<file path="src/rtl/mem_access_ctrl.sv">
// Sequencer and fetch/data arbiter for the shared 256x16 memory.
// Ports: clk, rst_n; if_* fetch port; d_* data port; mem_* memory side; busy.
module mem_access_ctrl #(
  parameter int AW       = 8,
  parameter int DW       = 16,
  parameter int WR_PULSE = 1
) (
  input  logic          clk,
  input  logic          rst_n,
  input  logic          if_req,
  input  logic [AW-1:0] if_addr,
  output logic          if_ack,
  output logic [DW-1:0] if_rdata,
  input  logic          d_req,
  input  logic          d_we,
  input  logic [AW-1:0] d_addr,
  input  logic [DW-1:0] d_wdata,
  output logic          d_ack,
  output logic [DW-1:0] d_rdata,
  output logic          d_err,
  output logic [AW-1:0] mem_addr,
  output logic [DW-1:0] mem_wdata,
  output logic          mem_wr,
  input  logic [DW-1:0] mem_rdata,
  output logic          busy
);

  typedef enum logic [2:0] {
    IDLE,
    SETUP,
    WRITE,
    READ,
    DONE
  } state_t;

  localparam logic FETCH = 1'b0;
  localparam logic DATA  = 1'b1;
  localparam logic [3:0] PULSE_M1 = 4'(WR_PULSE - 1);

  state_t        state, state_nxt;
  logic          gnt, gnt_nxt;
  logic          last, last_nxt;
  logic          we_q, we_nxt;
  logic          err, err_nxt;
  logic          pick;
  logic [3:0]    cnt, cnt_nxt;
  logic [AW-1:0] addr_nxt;
  logic [DW-1:0] wdata_nxt;
  logic [DW-1:0] if_rdata_nxt;
  logic [DW-1:0] d_rdata_nxt;

  always_comb begin
    state_nxt    = state;
    gnt_nxt      = gnt;
    last_nxt     = last;
    we_nxt       = we_q;
    err_nxt      = err;
    cnt_nxt      = cnt;
    addr_nxt     = mem_addr;
    wdata_nxt    = mem_wdata;
    if_rdata_nxt = if_rdata;
    d_rdata_nxt  = d_rdata;
    pick         = DATA;
    unique case (state)
      IDLE: begin
        if (if_req || d_req) begin
          // Fetch wins alone, or on a tie when data went last.
          pick = (if_req && (!d_req || last == DATA))
                 ? FETCH : DATA;
          gnt_nxt   = pick;
          last_nxt  = pick;
          state_nxt = SETUP;
          if (pick == FETCH) begin
            addr_nxt = if_addr;
            we_nxt   = 1'b0;
          end else begin
            addr_nxt  = d_addr;
            we_nxt    = d_we;
            wdata_nxt = d_wdata;
          end
        end
      end
      SETUP: begin
        if (we_q) begin
          if (mem_addr[AW-1 -: 2] == 2'b00) begin
            err_nxt   = 1'b1;
            state_nxt = DONE;
          end else begin
            cnt_nxt   = PULSE_M1;
            state_nxt = WRITE;
          end
        end else begin
          state_nxt = READ;
        end
      end
      WRITE: begin
        if (cnt == 4'd0) state_nxt = DONE;
        else cnt_nxt = cnt - 4'd1;
      end
      READ: begin
        if (gnt == FETCH) if_rdata_nxt = mem_rdata;
        else d_rdata_nxt = mem_rdata;
        state_nxt = DONE;
      end
      DONE: begin
        err_nxt   = 1'b0;
        state_nxt = IDLE;
      end
      default: state_nxt = IDLE;
    endcase
  end

  always_ff @(posedge clk or negedge rst_n) begin
    if (!rst_n) begin
      state     <= IDLE;
      gnt       <= FETCH;
      last      <= DATA;
      we_q      <= 1'b0;
      err       <= 1'b0;
      cnt       <= 4'd0;
      mem_addr  <= '0;
      mem_wdata <= '0;
      mem_wr    <= 1'b0;
      if_ack    <= 1'b0;
      d_ack     <= 1'b0;
      d_err     <= 1'b0;
      if_rdata  <= '0;
      d_rdata   <= '0;
      busy      <= 1'b0;
    end else begin
      state     <= state_nxt;
      gnt       <= gnt_nxt;
      last      <= last_nxt;
      we_q      <= we_nxt;
      err       <= err_nxt;
      cnt       <= cnt_nxt;
      mem_addr  <= addr_nxt;
      mem_wdata <= wdata_nxt;
      // Outputs follow the next state so they stay pure flop outputs.
      mem_wr    <= (state_nxt == WRITE);
      if_ack    <= (state_nxt == DONE) && (gnt_nxt == FETCH);
      d_ack     <= (state_nxt == DONE) && (gnt_nxt == DATA);
      d_err     <= (state_nxt == DONE) && (gnt_nxt == DATA)
                   && err_nxt;
      if_rdata  <= if_rdata_nxt;
      d_rdata   <= d_rdata_nxt;
      busy      <= (state_nxt != IDLE);
    end
  end

endmodule
</file>
<file path="config.mk">
export PLATFORM = asap7
export DESIGN_NAME = mem_access_ctrl
export DESIGN_NICKNAME = d
export VERILOG_FILES = /design/src/rtl/mem_access_ctrl.sv
export SDC_FILE = /design/constraint.sdc
export NUM_CORES = 1
export LEC_CHECK = 0
export BUFFER_PORTS_ARGS = -buffer_cell BUFx2_ASAP7_75t_R
export CAP_MARGIN = 0
export CORE_ASPECT_RATIO = 0.7
export CORE_MARGIN = 3
export CORE_UTILIZATION = 45
export CORNER = TC
export CTS_CLUSTER_SIZE = 25
export DETAILED_ROUTE_END_ITERATION = 10
export GPL_ROUTABILITY_DRIVEN = 0
export PLACE_DENSITY = 0.79
export SYNTH_ARGS = -nofsm -noshare
export SYNTH_HDL_FRONTEND = slang
export SYNTH_SLANG_ARGS = --single-unit
</file>
<file path="constraint.sdc">
# times in ps, capacitances in fF
create_clock -name clk -period 306 [get_ports clk]
set_input_delay 15.3 -clock clk [delete_from_list [all_inputs] [get_ports clk]]
set_output_delay 15.3 -clock clk [all_outputs]
set_load 1 [all_outputs]
</file>
==> impl_metrics.py, run 1 <==
metrics = {
    "timing": {
        "fin_crit_ps": 282,
        "tns_ps": 0,
        "worst_slew_pin_slew_ps": 148,
        "grt_setup_unrepaired": "no",
        "timing.final.crit_share": 0.922,
        "finClkSkew_ps": 3.50,
        "timing.fmax_ghz": 3.54,
        "maxSlewViolCount": 0,
        "max_slew_margin": 0.537,
        "finalHoldViolCount": 0,
        "setup_viol": 0,
    },
    "yosys": {
        "synth_area_sq_um": 48.2,
        "ys_seq_area_frac": 0.566,
        "ys.flop_type": "DFFASRHQNx1",
        "netlist_instances": 332,
        "async_flop_share": 1.00,
        "ys_types": 25,
        "ys_warn_count": 1,
        "synth_seq_cells": 72,
        "avgSynthCellArea_sq_um": 0.145,
    },
    "layout": {
        "final_cell_area_sq_um": 67.5,
        "layout.cells.most_common_list": "BUFx2, INVx1, DFFASRHQNx1, TIEHIx1, NAND2x1",
        "layout_commonest_cell": "BUFx2",
        "syn_to_final_growth_pct": 40.0,
        "diodes": 0,
        "drive_gt1_frac": 0.469,
        "fin_nets": 643,
    },
    "detailed_routing": {
        "drc_errors": 0,
        "routed_via_density": 5.70,
        "wl_m4_microns": 129,
        "first_iter_violations": 78,
        "wl_per_cell_microns": 1.90,
        "wirelength_microns": 1250,
        "ant_nets": 0,
        "num_vias": 3742,
        "wl_m3_microns": 569,
        "drt_pass1_iterations": 4,
        "m2Wirelength_microns": 418,
    },
    "clock_tree": {
        "cts_resized": 0,
        "cts.sinks": 72,
        "cts_inserted_buffers": 9,
        "cts_tree": "built",
        "ctsLongestPathBuffers": 2,
        "clk_pin_slew_ps": 25,
        "htreeDepth": 3,
        "root_buffer": "BUFx4",
        "clk_latency_ps": 62,
    },
    "floorplan": {
        "core_region_area_sq_um": 103,
        "initial_core_util": 0.468,
        "die-area_sq_um": 269,
        "ioPinCount": 114,
        "fp-row-count": 31,
        "die_w_microns": 18.4,
        "dieHeight_microns": 14.7,
    },
    "grt": {
        "track_usage": 0.0568,
        "grt_pass1_wl_microns": 1930,
        "grt_max_degree": 33,
        "overflow": 0,
        "grt_pass1_vias": 3638,
    },
    "critical_path": {
        "required_ps": 363,
        "r2r_start": "state[0]",
        "critPathSlowestCell": "DFFASRHQNx1",
        "crit_path_end_kind": "register",
        "cp_max_fo": 18,
        "crit_top_cell": "OA211x2",
        "crit_arrival_ps": 340,
        "cp-start-kind": "register",
        "cp-startpoint": "state[0]",
        "max_stage_delay_ps": 89,
        "worstPathCellList": "AND3x2, OA211x2, INVx3, OA211x2",
        "crit_type": "reg2reg",
    },
    "place": {
        "io_buffer_count": 113,
        "hpwl_microns": 934,
        "placed_area_sq_um": 60.5,
    },
    "pwr": {
        "leakagePower_nw": 45.1,
        "power_density_nw_per_um2": 20500,
        "ir_worst_vdd_mv": 4.64,
    },
    "run_status": {
        "outcome": "finished, final reports clean",
    },
    "worst_hold_path": {
        "min_path_type": "in2reg",
        "hp-start": "d_wdata[11]",
    },
    "job": {
        "maxCapViolations": 0,
    },
}
## metal layers
metal	vias up	track usage	share of wire
M7	-	0	0
M6	0	0	0
M5	0	0.0363	0.11
M4	88	0.0299	0.10
M3	220	0.108	0.45
M2	1971	0.106	0.33
M1	1463	-	-
## worst paths after layout
path,to,slack (ps),depth (start not counted)
worst min register to register,cnt[3],55,1
worst max-delay path,if_ack,24,4
min in group asynchronous,last,13,5
worst min-delay path,mem_wdata[11],4,4
max in group asynchronous,if_rdata[13],222,5
worst max register to register,if_ack,24,4
## cells by family (layout without fill, tap and decap cells)
| group | Yosys count | in the layout | share of synthesized area |
|---|---|---|---|
| AO/OA/AOI/OAI | 86 | 86 | 0.185 |
| flip-flops | 72 | 72 | 0.566 |
| buffers and inverters | 95 | 287 | 0.103 |
| other | 1 | 72 | 0.000907 |
| AND/OR/NAND/NOR | 78 | 78 | 0.146 |
## sequential cells by signal, indices dropped and copies added, names as in the netlist, 3 cells and up
register and cells:
d_rdata 16, if_rdata 16, mem_wdata 16, mem_addr 8, cnt 4, state 3
## cells in the mapped netlist (2+ instances only)
library cell   n  area, sq um
AND3x1         5        0.437
INVx1         77         3.37
OAI21x1        2        0.233
AO21x1        23         2.01
OAI22x1        2        0.292
DFFASRHQNx1   72         27.3
BUFx4f         2        0.233
NAND2x1       44         3.85
OA211x2       11         1.28
AOI21x1       12         1.40
OR4x1          2        0.204
BUFx3          2        0.175
AND2x2        18         1.57
OR3x1          4        0.350
BUFx6f         2        0.292
BUFx2         11        0.802
OA21x2        35         3.57
## what timing repair did
| item | in CTS | in global routing |
|---|---|---|
| setup buffers | 0 | 0 |
| hold buffers | 71 | 2 |
| endpoints found under the setup margin | 0 | 0 |
| endpoints found under the hold margin | 88 | 2 |
## final cells by class
cell class	instances	area, sq um
clock inverters	6	0.510
multi-input cells	164	15.9
well taps	62	1.81
repair buffers	193	14.2
clock buffers	10	1.12
inverters	78	3.44
fillers	545	35.6
flip-flops and latches	72	27.3
tie cells	72	3.15
## where the power goes
| group | internal [mW] | total, mW | switching, mW | leakage [nW] |
|---|---|---|---|---|
| Combinational | 0.346 | 0.647 | 0.301 | 30.4 |
| Sequential | 0.467 | 0.558 | 0.0915 | 12.7 |
| Clock | 0.0759 | 0.181 | 0.105 | 1.97 |
| Total | 0.889 | 1.39 | 0.497 | 45.1 |
## stage by stage
| step | instances | total power [mW] | setup slack (ps) | hold WS, ps | utilization |
|---|---|---|---|---|---|
| floorplan | 403 | 1.01 | 50.4 | -11.4 | - |
| global placement | 568 | 1.19 | 33.1 | 44.0 | 0.587 |
| detailed placement | 568 | 1.20 | 28.6 | 44.4 | 0.587 |
| CTS | 655 | 1.40 | 24.3 | 1.15 | 0.653 |
| global route | 657 | 1.45 | 12.4 | 0.451 | 0.655 |
| finish | 657 | 1.39 | 23.8 | 3.80 | 0.655 |
## critical path, delay by kind of cell (launching register included)
| family | cells | cell delay (ps) |
|---|---|---|
| compound gates | 2 | 104 |
| buf+inv | 1 | 34 |
| flops | 1 | 89 |
| simple gates | 1 | 47 |
(Power assumes the default switching activity.)
==> run 2: changes to the inputs <==
--- a/config.mk
+++ b/config.mk
@@ -15,6 +15,7 @@
 export DETAILED_ROUTE_END_ITERATION = 10
 export GPL_ROUTABILITY_DRIVEN = 0
 export PLACE_DENSITY = 0.79
+export SETUP_SLACK_MARGIN = 30.0
 export SYNTH_ARGS = -nofsm -noshare
 export SYNTH_HDL_FRONTEND = slang
 export SYNTH_SLANG_ARGS = --single-unit
==> impl_metrics.py, run 2 (synthesis gave the netlist of run 1 again) <==
metrics = {
    "run_status": {
        "outcome": "finished, final reports clean",
    },
    "floorplan": {
        "die-area_sq_um": 269,
        "initial_core_util": 0.468,
        "dieHeight_microns": 14.7,
        "fp-row-count": 31,
        "core_region_area_sq_um": 103,
        "ioPinCount": 114,
        "die_w_microns": 18.4,
    },
    "clock_tree": {
        "ctsLongestPathBuffers": 2,
        "root_buffer": "BUFx4",
        "clk_pin_slew_ps": 25,
        "clk_latency_ps": 63,
        "cts_tree": "built",
        "cts.sinks": 72,
        "htreeDepth": 3,
        "cts_inserted_buffers": 9,
    },
    "critical_path": {
        "r2r-end": "cnt[1]",
        "r2r_cells": 5,
        "required_ps": 352,
        "r2r_start": "cnt[1]",
        "r2r_setup_slack_ps": 40,
        "cp-start-kind": "register",
        "cp-startpoint": "cnt[1]",
        "crit_end": "cnt[1]",
        "crit_path_end_kind": "register",
        "crit_type": "reg2reg",
        "crit_arrival_ps": 311,
        "cp_max_fo": 6,
    },
    "layout": {
        "layout.area.seq_sq_um": 27.3,
        "final_cell_area_sq_um": 68.0,
        "largest_registers": "d_rdata x16, if_rdata x16, mem_wdata x16",
        "n_fill_cell": 537,
        "layout.cells.most_common_list": "BUFx2, INVx1, DFFASRHQNx1, TIEHIx1, NAND2x1",
        "fin_cells": 662,
        "final_util": 0.660,
        "syn_to_final_growth_pct": 41.0,
        "layout_commonest_cell": "BUFx2",
        "drive_gt1_frac": 0.473,
        "diodes": 0,
        "multi_input_area_sq_um": 15.9,
        "fin_nets": 648,
    },
    "detailed_routing": {
        "ant_nets": 0,
        "drc_errors": 0,
        "wl_per_cell_microns": 1.91,
        "wl_m3_microns": 574,
        "num_vias": 3807,
        "routed_via_density": 5.75,
        "wl_m4_microns": 130,
        "first_iter_violations": 75,
        "wirelength_microns": 1260,
        "drt_pass1_iterations": 4,
        "m2Wirelength_microns": 420,
    },
    "timing": {
        "tns_ps": 0,
        "setup_viol": 0,
        "worst_slew_pin_slew_ps": 145,
        "maxSlewViolCount": 0,
        "max_slew_margin": 0.548,
        "finalHoldViolCount": 0,
        "grt_setup_unrepaired": "no",
        "finClkSkew_ps": 3.47,
        "timing.final.crit_share": 0.868,
        "fin_crit_ps": 266,
        "timing.fmax_ghz": 3.77,
    },
    "place": {
        "hpwl_microns": 934,
        "placed_area_sq_um": 60.5,
        "io_buffer_count": 113,
        "dp.cells": 568,
    },
    "grt": {
        "track_usage": 0.0569,
        "grt_max_degree": 33,
        "grt_pass1_wl_microns": 1930,
        "grt_pass1_vias": 3651,
        "overflow": 0,
    },
    "pwr": {
        "leakagePower_nw": 45.8,
        "power_density_nw_per_um2": 20600,
        "ir_worst_vdd_mv": 4.65,
        "total_power_mw": 1.40,
    },
    "job": {
        "maxCapViolations": 0,
    },
    "worst_hold_path": {
        "min_path_type": "in2reg",
    },
}
## run 2: area by class of cell
class / instances / area share
tie: 72 / 0.0463
clock buffer: 10 / 0.0165
timing repair buffer: 198 / 0.217
multi-input combinational: 164 / 0.234
inverter: 78 / 0.0506
clock inverter: 6 / 0.00751
tap: 62 / 0.0266
sequential: 72 / 0.402
## run 2: critical path, cell delays in order (launching register included)
cell	delay, ps
DFFASRHQNx1	79
AND4x2	52
NOR3x1	20
AO21x1	38
OA211x2	45
OAI22x1	14
## run 2: per-stage QoR
step / hold slack [ps] / setup slack [ps]
after floorplan: -11.4 / 50.4
after global placement: 44.0 / 33.1
after detailed placement: 44.4 / 28.6
after CTS: 1.15 / 32.1
after global routing: 0.451 / 31.9
final: 3.81 / 40.5
## run 2: worst min-delay path by stage
| stage | slack, ps | end | from | cells past startpoint |
|---|---|---|---|---|
| CTS | 1 | mem_wdata[13] | d_wdata[13] | 4 |
| finish | 4 | mem_wdata[11] | d_wdata[11] | 4 |
| detailed placement | 44 | if_rdata[6] | mem_rdata[6] | 2 |
| global route | 0.5 | mem_wdata[2] | d_wdata[2] | 4 |
| floorplan | -11 | last | rst_n | 0 |
| global placement | 44 | if_rdata[2] | mem_rdata[2] | 2 |
## run 2: per-layer routing
layer / up-vias / GRT usage / part of all wire
M7: - / 0 / 0
M6: 0 / 0 / 0
M2: 2015 / 0.106 / 0.33
M4: 90 / 0.0299 / 0.10
M5: 0 / 0.0363 / 0.11
M3: 229 / 0.109 / 0.45
M1: 1473 / - / -
## run 2: power by group
group	leakage (nW)	switching, mW	internal (mW)	total, mW
combinational	31.2	0.311	0.357	0.668
clock	1.97	0.106	0.0759	0.182
sequential	12.7	0.0846	0.467	0.551
total	45.8	0.501	0.900	1.40
## run 2: what timing repair did
item | CTS | global route
setup buffers | 1 | 4
hold buffers | 71 | 2
setup endpoints to repair | 1 | 41
cloned | 0 | 0
resized for setup | 0 | 0
hold endpoints to repair | 88 | 2
